==> config.mk <==
export PLATFORM = ihp-sg13g2
export DESIGN_NAME = clk_run_ctrl
export DESIGN_NICKNAME = d
export VERILOG_FILES = /design/src/rtl/clk_run_ctrl.sv
export SDC_FILE = /design/constraint.sdc
export NUM_CORES = 1
export LEC_CHECK = 0
export BUFFER_PORTS_ARGS = -buffer_cell sg13g2_buf_2
export CAP_MARGIN = 20
export CELL_PAD_IN_SITES_DETAIL_PLACEMENT = 2
export CELL_PAD_IN_SITES_GLOBAL_PLACEMENT = 2
export CORE_ASPECT_RATIO = 1.1
export CORE_MARGIN = 20
export CORE_UTILIZATION = 40
export CTS_BUF_LIST = sg13g2_buf_16
export CTS_CLUSTER_DIAMETER = 40
export DETAILED_ROUTE_END_ITERATION = 7
export PLACE_DENSITY = 0.94
export SETUP_SLACK_MARGIN = 0.3
export SYNTH_ARGS = -nofsm -noshare
export SYNTH_HDL_FRONTEND = slang
export SYNTH_SLANG_ARGS = --single-unit
==> constraint.sdc <==
create_clock -name inclk -period 2 [get_ports inclk]
set_input_delay 0.4 -clock inclk [delete_from_list [all_inputs] [get_ports inclk]]
set_output_delay 0.4 -clock inclk [all_outputs]
set_load 0.02 [all_outputs]
==> src/rtl/clk_run_ctrl.sv <==
// clk_run_ctrl: run controller between the board clock and the CPU core.
// Generates the CPU clock enable, counts executed cycles and ends a run
// on a cycle budget, a CPU halt or a host STOP command.
module clk_run_ctrl #(
  parameter int unsigned CNT_W         = 22,
  parameter int unsigned DEFAULT_LIMIT = 500
) (
  input  logic             inclk,
  input  logic             rst,
  input  logic             cmd_valid,
  output logic             cmd_ready,
  input  logic [1:0]       cmd_op,
  input  logic [CNT_W-1:0] cmd_arg,
  input  logic             cpu_halt,
  output logic             cpu_ce,
  output logic             running,
  output logic             done,
  output logic [1:0]       done_cause,
  output logic [CNT_W-1:0] cycle_count
);

  typedef enum logic [1:0] {
    ST_IDLE    = 2'd0,
    ST_RUN     = 2'd1,
    ST_RUN_LIM = 2'd2,
    ST_STEP    = 2'd3
  } state_e;

  localparam logic [1:0] OP_RUN   = 2'd0;
  localparam logic [1:0] OP_RUN_N = 2'd1;
  localparam logic [1:0] OP_STEP  = 2'd2;
  localparam logic [1:0] OP_STOP  = 2'd3;

  localparam logic [1:0] CAUSE_LIMIT = 2'd0;
  localparam logic [1:0] CAUSE_HALT  = 2'd1;
  localparam logic [1:0] CAUSE_STOP  = 2'd2;
  localparam logic [1:0] CAUSE_STEP  = 2'd3;

  localparam logic [CNT_W-1:0] ZERO    = {CNT_W{1'b0}};
  localparam logic [CNT_W-1:0] ONE     = {{(CNT_W-1){1'b0}}, 1'b1};
  localparam logic [CNT_W-1:0] DEF_LIM = CNT_W'(DEFAULT_LIMIT);

  state_e           state_q, state_d;
  logic             cpu_ce_q, cpu_ce_d;
  logic             running_q, running_d;
  logic             done_q, done_d;
  logic [1:0]       cause_q, cause_d;
  logic [CNT_W-1:0] count_q, count_d;
  logic [CNT_W-1:0] remaining_q, remaining_d;
  logic             ready_q, ready_d;

  logic accept_s;
  logic halt_end_s;
  logic stop_end_s;
  logic limit_end_s;
  logic step_end_s;

  // ready is registered from the next state, but forced low while reset is held
  assign cmd_ready   = ready_q & ~rst;
  assign accept_s    = cmd_valid & cmd_ready;
  assign cpu_ce      = cpu_ce_q;
  assign running     = running_q;
  assign done        = done_q;
  assign done_cause  = cause_q;
  assign cycle_count = count_q;

  // Next-state, budget, counter and end-of-run resolution
  always_comb begin
    state_d     = state_q;
    remaining_d = remaining_q;
    count_d     = count_q;
    cause_d     = cause_q;
    done_d      = 1'b0;

    // cpu_halt only matters in cycles the CPU actually executes
    halt_end_s  = cpu_ce_q & cpu_halt;
    stop_end_s  = accept_s & (cmd_op == OP_STOP) &
                  ((state_q == ST_RUN) | (state_q == ST_RUN_LIM));
    limit_end_s = (state_q == ST_RUN_LIM) & (remaining_q == ONE);
    step_end_s  = (state_q == ST_STEP);

    // executed cycles are counted; the counter wraps naturally
    if (cpu_ce_q) begin
      count_d = count_q + ONE;
    end else begin
      count_d = count_q;
    end

    case (state_q)
      ST_IDLE: begin
        if (accept_s) begin
          case (cmd_op)
            OP_RUN: begin
              state_d = ST_RUN;
              count_d = ZERO;
            end
            OP_RUN_N: begin
              state_d = ST_RUN_LIM;
              count_d = ZERO;
              if (cmd_arg == ZERO) begin
                remaining_d = DEF_LIM;
              end else begin
                remaining_d = cmd_arg;
              end
            end
            OP_STEP: begin
              // single step keeps accumulating cycle_count
              state_d = ST_STEP;
            end
            default: begin
              // STOP while idle is accepted and dropped
              state_d = ST_IDLE;
            end
          endcase
        end else begin
          state_d = ST_IDLE;
        end
      end
      ST_RUN_LIM: begin
        // cpu_ce is always high in this state, so the budget burns every cycle
        remaining_d = remaining_q - ONE;
      end
      default: begin
        remaining_d = remaining_q;
      end
    endcase

    // one done pulse per run; halt > stop > limit > step
    if (halt_end_s | stop_end_s | limit_end_s | step_end_s) begin
      state_d = ST_IDLE;
      done_d  = 1'b1;
      if (halt_end_s) begin
        cause_d = CAUSE_HALT;
      end else if (stop_end_s) begin
        cause_d = CAUSE_STOP;
      end else if (limit_end_s) begin
        cause_d = CAUSE_LIMIT;
      end else begin
        cause_d = CAUSE_STEP;
      end
    end else begin
      done_d  = 1'b0;
      cause_d = cause_q;
    end

    cpu_ce_d  = (state_d != ST_IDLE);
    running_d = (state_d == ST_RUN) | (state_d == ST_RUN_LIM);
    ready_d   = (state_d != ST_STEP);
  end

  // State and output registers with synchronous reset
  always_ff @(posedge inclk) begin
    if (rst) begin
      state_q     <= ST_IDLE;
      cpu_ce_q    <= 1'b0;
      running_q   <= 1'b0;
      done_q      <= 1'b0;
      cause_q     <= 2'd0;
      count_q     <= ZERO;
      remaining_q <= ZERO;
      ready_q     <= 1'b1;
    end else begin
      state_q     <= state_d;
      cpu_ce_q    <= cpu_ce_d;
      running_q   <= running_d;
      done_q      <= done_d;
      cause_q     <= cause_d;
      count_q     <= count_d;
      remaining_q <= remaining_d;
      ready_q     <= ready_d;
    end
  end

endmodule
# [Word-level counts from Yosys, hierarchy flattened]
# Cells that the tools add are included.
[totals] ff_bits=52 output_inout_bits=28 word_cells=57
[classes] eq_ne=12 addsub=2 mux=16 bitwise=12 reduce_logical=7
[op_table] operator="22-bit 2-to-1 mux" n=7
[op_table] operator="22-bit one-hot mux with 2 select lines" n=1
[op_table] operator="22-bit by 1-bit adder with 22-bit output (second input constant)" n=1
[op_table] operator="22-bit by 1-bit == test with 1-bit output (second input constant)" n=1
[op_table] operator="22-bit logical NOT" n=1
[op_table] operator="22-bit by 1-bit subtractor with 22-bit output (second input constant)" n=1
[op_table] operator="2-bit 2-to-1 mux" n=6
[op_table] operator="2-bit == test (second input constant)" n=5
[op_table] operator="1-bit AND" n=6
[op_table] operator="2-bit by 1-bit == test with 1-bit output (second input constant)" n=3
[op_table] operator="2-bit one-hot mux with 3 select lines" n=1
[op_table] operator="1-bit OR" n=5
[op_table] operator="2-bit logical NOT" n=2
[op_table] operator="2-bit != test (second input constant)" n=2
[op_table] operator="2-bit nonzero test" n=2
[op_table] operator="3-bit AND reduction" n=1
[op_table] operator="2-bit by 1-bit != test with 1-bit output (second input constant)" n=1
[op_table] operator="2-bit OR reduction" n=1
[op_table] operator="1-bit 2-to-1 mux" n=1
[op_table] operator="1-bit inverter" n=1

# [Depth between registers and ports, before layout]
# Gate-level depths: netlist of run 1.
[depth] ltp_word=11 ltp_mapped=7 ltp_nobuf=5

# [Worst setup path after synthesis of run 1]
# No wires, ideal clock.
[synth_path] kind="input -> register" startpoint="input rst" endpoint="register remaining_q[11]" path_stages=6 t_arrival_ns=1.186 n_path_buf=2 setup_time_ns=0.126 setup_slack_ns=0.687 t_required_ns=1.874 cell_sequence="nand3b_1 > buf_2 > nor4_2 > buf_2 > a22oi_1 > a21oi_1"
[synth_via] elab_chain_cells=5
[synth_lines] item="start: declaration" line_no="9" rtl="input logic rst,"
[synth_lines] item="1-bit inverter" line_no="59" rtl="assign cmd_ready = ready_q & ~rst;"
[synth_lines] item="1-bit AND" line_no="59"
[synth_lines] item="1-bit AND" line_no="60" rtl="assign accept_s = cmd_valid & cmd_ready;"
[synth_lines] item="2-bit != test (no line)"
[synth_lines] item="3-bit AND reduction (no line)"
[synth_lines] item="end signal: assignment" line_no="169" rtl="remaining_q <= remaining_d;"
[synth_lines] item="end: declaration" line_no="49" rtl="logic [CNT_W-1:0] remaining_q, remaining_d;"
# Parallel ways exist; a longest one is shown, timed or not.
# A chain may end at the register's enable or synchronous reset.

# [Worst setup path after layout of run 1]
[layout_path] startpoint="input rst" endpoint="register remaining_q[14]"
# The elaborated chain is that of the path after synthesis.

==> summary.txt, run 1 <==
Run status
  • Outcome: finished clean

Yosys
  • Synth Instances: between 300 and 400
  • Synth area leader: dfrbpq_1
  • Sequential share of the synthesized area: 0.4781
  • Yosys warnings: 1
  • Avg Cell Area, Syn: approximately 16 sq um
  • Yosys reg bits: 52
  • Synth top area share: 0.4781
  • Yosys cell types: 31
  • Synth Cell Area: between 5000 and 6000 sq um
  • Most area-consuming cells after synthesis: dfrbpq_1 48%, nor2_1 5.3%, a21oi_1 3.9%
  • Main flop type after synthesis: dfrbpq_1

CTS
  • Post-CTS Setup Repair Bufs: 0
  • Clock buffer count from CTS: 9
  • Number of clock sinks: between 50 and 60
  • Clk buf depth: 2
  • Reg clk slew, reported paths: ~20 ps
  • Worst skew pair latency: ~160 ps
  • # H-tree levels: 3
  • CTS Hold Bufs: 0
  • CTS tree: built
  • Resize count post-CTS: 0
  • Root buffer cell: buf_16

Pwr
  • Peak supply drop: a little over 0.008 V
  • Internal power: ~2200 uW
  • Leakage power: 0.4057 uW
  • Sequential share of power: 0.548
  • P_sw: 507.6 uW
  • Sw Ratio: 0.1855
  • Share of total power in the clock network: 0.356
  • Pwr dens: just over 400 nW/um^2
  • Logic pwr share: 0.096

Global route
  • Pin count of the biggest net entering global routing: 9
  • Total gr overflow: 0
  • Via count of the first global-routing pass: 2919
  • First-pass GRT wire length: 19.66 mm
  • Initial antenna violation count: 0
  • GRT Overall Usage: 0.07222

Layout
  • Final instance area: 6652 sq um
  • Final core occ: 0.5187
  • Area grow syn2layout: 24.82%
  • Non-filler cells, final: approximately 460
  • Commonest non-fill, non-tap cells in the layout: 55 x buf_2, 52 x dfrbpq_1, 52 x tiehi
  • Layout net count: between 400 and 500
  • Commonest non-fill, non-tap cell in the layout: buf_2
  • Antenna Cells: 0
  • Layout cell share with drive strength beyond 1: 0.1528
  • Fillers: ~840

Worst setup path
  • Critical path data required time: around 2000 ps
  • Worst EP arrival: ~1500 ps
  • Crit. End Element: flip-flop
  • Max FO, Critical Path: 8
  • Reg2Reg Setup Slack: 560 ps
  • RR Startpoint: state_q[0]$_SDFF_PP0_
  • Reg2Reg Capture Point: remaining_q[7]$_SDFFE_PP0P_
  • FF-to-FF path depth: 6
  • Crit Path Class: in2reg
  • CP Launch Type: primary input

STA
  • Setup violators final: 0
  • Clock skew: between 3 and 4 ps
  • Final min period: ~1500 ps
  • Slew margin rel.: 0.8721
  • Slew @ Worst Pin: 320.6 ps
  • TNS Setup: 0 ps
  • Final worst setup slack: 542.8 ps
  • Fmax: a little under 700 MHz
  • RSZ-0062 raised after global routing: no
  • Pins over their fanout limit: 0
  • Max-slew violations: 0
  • Fin crit share: 0.7286
  • Final Hold Viols: 0

Placed design
  • DP Wirelength: about 10 mm
  • DP Cell Count: around 450
  • Pre-CTS setup slack: about 370 ps
  • Buffers on Ports: 55
  • Placed Area: 6222 sq um
  • Routability cong.: 0.5156

Hold path
  • Worst hold stages: 1
  • Worst Hold Launch: state_q[0]$_SDFF_PP0_
  • Type of the worst min-delay path: reg2reg
  • Endpoint, Worst Hold: state_q[1]$_SDFF_PP0_

Die
  • Die W: 150.1 um
  • Full die area: roughly 24000 sq um
  • FP Rows: 31
  • Initial core utilization: 0.4155
  • Placeable Area: approximately 13000 sq um
  • IO Pins: 56
  • Die height: 161.1 um
  • Tap Cells: 0

Drt
  • Vias per cell: 6.037
  • Routed Wire Length: approximately 13 mm
  • Antenna-violating nets left: 0
  • DRT iter0 DRCs: 156
  • DR pass1 iterations: 4
  • WL/cell: roughly 27 um
  • Drt drc: 0
  • Vias: between 2000 and 3000

Job
  • Max-cap viol count: 0
[worst max-delay path: stages]
cell and delay (ps):
buf_2 80, nand3b_1 260, nor4_2 300, buf_1 230
nor2b_1 70, a22oi_1 80, a21oi_1 80
[per-stage QoR]
step | total power [uW] | hold slack, ps
floorplan | 1676 | 275.9
global placement | 1759 | 298.4
detailed placement | 1769 | 300.5
CTS | 2756 | 307.4
global route | 2837 | 317.9
finish | 2736 | 300.7
[state kept, by name, summed over array words and instances (netlist names)]
register and count:
ready_q 1, cpu_ce 1, cycle_count 22, remaining_q 22, done_cause 2, state_q 2, running 1, done 1
[synthesized netlist by cell type, types with 11 or more instances]
cell type  count
nand3_1       11
dfrbpq_1      52
nor3_1        23
nand2_1       28
o21ai_1       11
xnor2_1       14
nor4_1        16
a22oi_1       11
a21oi_1       23
nor2_1        39
[per-layer routing]
layer	routed length, um	global-route usage	share of wire	vias up
Metal5	0	0	0	-
Metal2	6919	0.1911	0.55	1294
Metal3	5233	0.1060	0.42	50
Metal4	407	0.0007533	0.032	0
Metal1	-	-	-	1421
[how the worst max path moves through the flow]
| stage | startpoint | to | cells past startpoint |
|---|---|---|---|
| after floorplan | rst | remaining_q[11]$_SDFFE_PP0P_ | 6 |
| after global placement | cmd_arg[1] | remaining_q[5]$_SDFFE_PP0P_ | 7 |
| after detailed placement | rst | remaining_q[14]$_SDFFE_PP0P_ | 7 |
| after CTS | rst | remaining_q[14]$_SDFFE_PP0P_ | 7 |
| after global routing | state_q[0]$_SDFF_PP0_ | remaining_q[18]$_SDFFE_PP0P_ | 7 |
| final | rst | remaining_q[14]$_SDFFE_PP0P_ | 7 |
[power by group through the flow]
stage                     combinational, uW  clock (uW)  sequential [uW]
final                                   263         974             1500
after global placement                  251           0             1510
after global routing                    294        1040             1500
after floorplan                         171           0             1510
after detailed placement                260           0             1510
after CTS                               261         996             1500
[layout make-up]
class | instances | area (sq um) | share of cell area
tie | 52 | 377.4 | 0.05674
clock inverter | 4 | 21.77 | 0.003273
clock buffer | 9 | 408.2 | 0.06137
sequential | 52 | 2547 | 0.3830
timing repair buffer | 74 | 636.9 | 0.09574
multi-input combinational | 257 | 2605 | 0.3917
inverter | 10 | 54.43 | 0.008183
[cells by family after synthesis]
kind of cell,count (synthesis),synth area share
muxes,1,0.003405
and+or+nand+nor,179,0.3194
other,1,0.001362
xor gates and xnor gates,24,0.06538
buffers and inverters,24,0.03167
AOI/OAI and AO/OA,53,0.1007
DFF,52,0.4781
Power figures use the tool's default switching activity.
==> run 2: changes to the inputs <==
--- a/config.mk
+++ b/config.mk
@@ -11,11 +11,11 @@
 export CELL_PAD_IN_SITES_GLOBAL_PLACEMENT = 2
 export CORE_ASPECT_RATIO = 1.1
 export CORE_MARGIN = 20
-export CORE_UTILIZATION = 40
+export CORE_UTILIZATION = 33
 export CTS_BUF_LIST = sg13g2_buf_16
 export CTS_CLUSTER_DIAMETER = 40
 export DETAILED_ROUTE_END_ITERATION = 7
-export PLACE_DENSITY = 0.94
+export PLACE_DENSITY = 0.83
 export SETUP_SLACK_MARGIN = 0.3
 export SYNTH_ARGS = -nofsm -noshare
 export SYNTH_HDL_FRONTEND = slang
==> constraint.sdc (replaced) <==
create_clock -name inclk -period 1.2 [get_ports inclk]
set_input_delay 0.24 -clock inclk [delete_from_list [all_inputs] [get_ports inclk]]
set_output_delay 0.24 -clock inclk [all_outputs]
set_load 0.02 [all_outputs]
==> run 2 against run 1 <==
Compared with the run above: clock skew fell by 1.1 ps; hold slack got worse by 26 ps; utilization rose by 2.3 points; global-route usage rose by 0.93 points; the flow now finishes with violations (setup timing); critical path depth fell by 1; wire length rose by 60%; worst setup slack got worse by 590 ps; clock-buffer cell count did not move.
==> summary.txt, run 2 (same netlist as run 1, synthesis figures left out) <==
Pwr
  • Peak supply drop: 0.01831 V (was 0.008046 V)
  • Pwr dens: 594.4 nW/um^2 (was 411.4 nW/um^2)
  • Overall power: 5006 uW (was 2736 uW)
  • Leakage power: 0.4953 uW (was 0.4057 uW)

Worst setup path
  • Crit. End Element: flip-flop (unchanged)
  • CP top delay family: simple AND/OR/NAND/NOR gates (unchanged)
  • CP Launch Type: flip-flop (was primary input)
  • CP max-delay cell: dfrbpq_1 (was nor4_2)
  • Critical Path Most Common Cell: nor4_2
  • Critical-path cell list: nor4_2 -> nand3_1 -> buf_2 -> nor4_2 -> a22oi_1 -> a21oi_1 (was buf_2 -> nand3b_1 -> nor4_2 -> buf_1 -> nor2b_1 -> a22oi_1 -> a21oi_1)
  • Worst EP arrival: 1280 ps (was 1500 ps)
  • Max FO, Critical Path: 5 (was 8)
  • Crit path buffers/inverters: 1 (was 2)
  • Critical path data required time: 1230 ps (was 2040 ps)
  • Max incr delay on CP: 200 ps (was 300 ps)
  • Crit Path Class: reg2reg (was in2reg)

STA
  • Pins over their fanout limit: 0 (unchanged)
  • Clock skew: 2.582 ps (was 3.707 ps)
  • Final min period: 1252 ps
  • Final Hold Viols: 0 (unchanged)
  • Fmax: about 800 MHz
  • Max-slew violations: 0 (unchanged)
  • Fin crit share: 1.043
  • RSZ-0062 raised after global routing: yes (was no)
  • Final worst setup slack: -51.69 ps (was 542.8 ps)
  • Final hold slack: 274.6 ps (was 300.7 ps)
  • Setup violators final: 3 (was 0)
  • Slew margin rel.: 0.9105 (was 0.8721)
  • Slew @ Worst Pin: 224.5 ps (was 320.6 ps)

Drt
  • Routed length on Metal4: 821 um (was 407 um)
  • WL/cell: 35.29 um (was 27.42 um)
  • DRT iter0 DRCs: 201 (was 156)
  • Drt drc: 0 (unchanged)
  • DR pass1 iterations: 4 (unchanged)
  • Vias: 3513 (was 2765)
  • Vias per cell: 6.185 (was 6.037)
  • DR WL Metal3: 7.199 mm (was 5.233 mm)
  • Antenna-violating nets left: 0 (unchanged)
  • Routed Wire Length: 20.04 mm (was 12.56 mm)
  • Metal2 wire length: 12.02 mm (was 6.919 mm)

CTS
  • CTS tree: built (unchanged)
  • # H-tree levels: 3 (unchanged)
  • Worst skew pair latency: 170 ps (was 160 ps)
  • Clock buffer count from CTS: 9 (unchanged)
  • CTS Hold Bufs: 0 (unchanged)
  • Reg clk slew, reported paths: 30 ps (was 20 ps)
  • Number of clock sinks: 52 (unchanged)
  • Root buffer cell: buf_16 (unchanged)
  • Clk buf depth: 2 (unchanged)

Global route
  • Pin count of the biggest net entering global routing: 9 (unchanged)
  • GRT Overall Usage: 0.08147 (was 0.07222)
  • Initial antenna violation count: 0 (unchanged)
  • Total gr overflow: 0 (unchanged)
  • First-pass GRT wire length: 25.76 mm (was 19.66 mm)
  • Via count of the first global-routing pass: 3408 (was 2919)

Die
  • IO Pins: 56 (unchanged)
  • Tap Cells: 0 (unchanged)
  • Full die area: 27930 sq um (was 24170 sq um)
  • FP Rows: 34 (was 31)
  • Die W: 161.2 um (was 150.1 um)
  • Initial core utilization: 0.3428 (was 0.4155)
  • Placeable Area: 15550 sq um (was 12820 sq um)
  • Die height: 173.3 um (was 161.1 um)

Placed design
  • DP Wirelength: 10.89 mm (was 9.915 mm)
  • Buffers on Ports: 55 (unchanged)
  • Routability cong.: 0.5187 (was 0.5156)
  • Placed Area: 6804 sq um (was 6222 sq um)

Hold path
  • Type of the worst min-delay path: in2reg (was reg2reg)

Layout
  • Antenna Cells: 0 (unchanged)
  • Fillers: 971 (was 838)
  • Layout cell share with drive strength beyond 1: 0.3697 (was 0.1528)
  • Layout net count: 591 (was 484)
  • Final core occ: 0.5418 (was 0.5187)
  • Commonest non-fill, non-tap cell in the layout: buf_1 (was buf_2)
  • Commonest non-fill, non-tap cells in the layout: 79 x buf_1, 70 x buf_2, 52 x tiehi (was 55 x buf_2, 52 x dfrbpq_1, 52 x tiehi)
  • Area grow syn2layout: 58.05% (was 24.82%)
  • Final instance area: 8422 sq um (was 6652 sq um)

Run status
  • Failing checks: setup timing
  • Outcome: complete, but fails checks (was finished clean)

Job
  • Max-cap viol count: 0 (unchanged)
## run 2: area by class of cell
cell class              instances  area [sq um]  area share
clock buffers                   9         408.2     0.04847
clock inverters                 7         38.10    0.004524
inverters                      10         54.43    0.006463
multi-input cells             257          2992      0.3552
flip-flops and latches         52          2591      0.3076
tie cells                      52         377.4     0.04481
repair buffers                181          1961      0.2329
## run 2: final timing paths
path                            depth (start not counted)  slack (ps)                    startpoint                      endpoint
worst min register to register                          2         330  remaining_q[10]$_SDFFE_PP0P_  remaining_q[10]$_SDFFE_PP0P_
worst max-delay path                                    6         -50   remaining_q[6]$_SDFFE_PP0P_  remaining_q[20]$_SDFFE_PP0P_
worst min-delay path                                    3         270                   cmd_arg[12]  remaining_q[12]$_SDFFE_PP0P_
worst max register to register                          6         -50   remaining_q[6]$_SDFFE_PP0P_  remaining_q[20]$_SDFFE_PP0P_
## run 2: power by group
group	internal, uW	total, uW	switching [uW]
clock network	1110	1710	601
logic	353	792	438
registers	2460	2500	48.1
total	3920	5010	1090
## run 2: routing by layer
metal | vias to the layer above | share of wire | global-route usage
Metal1 | 1648 | - | -
Metal3 | 96 | 0.36 | 0.1067
Metal4 | 0 | 0.041 | 0
Metal2 | 1769 | 0.60 | 0.2339
Metal5 | - | 0 | 0
## run 2: metrics by stage
stage | setup slack, ps | std cells | setup TNS, ps
2_1_floorplan | 49.59 | 385 | 0
3_3_place_gp | -23.53 | 490 | -92.17
3_5_place_dp | -131.0 | 490 | -1149
4_1_cts | 33.16 | 538 | 0
5_1_grt | -169.6 | 568 | -1148
6_report | -51.69 | 568 | -78.49
## run 2: worst min-delay path: stages
cell	delay, ps
buf_2	70
nor2_2	50
nor4_1	40
## run 2: what timing repair did
action / CTS / global route
resized for setup: 81 / 38
endpoints found under the hold margin: 0 / 0
setup buffers: 32 / 30
pin swaps: 53 / 40
setup endpoints to repair: 54 / 55
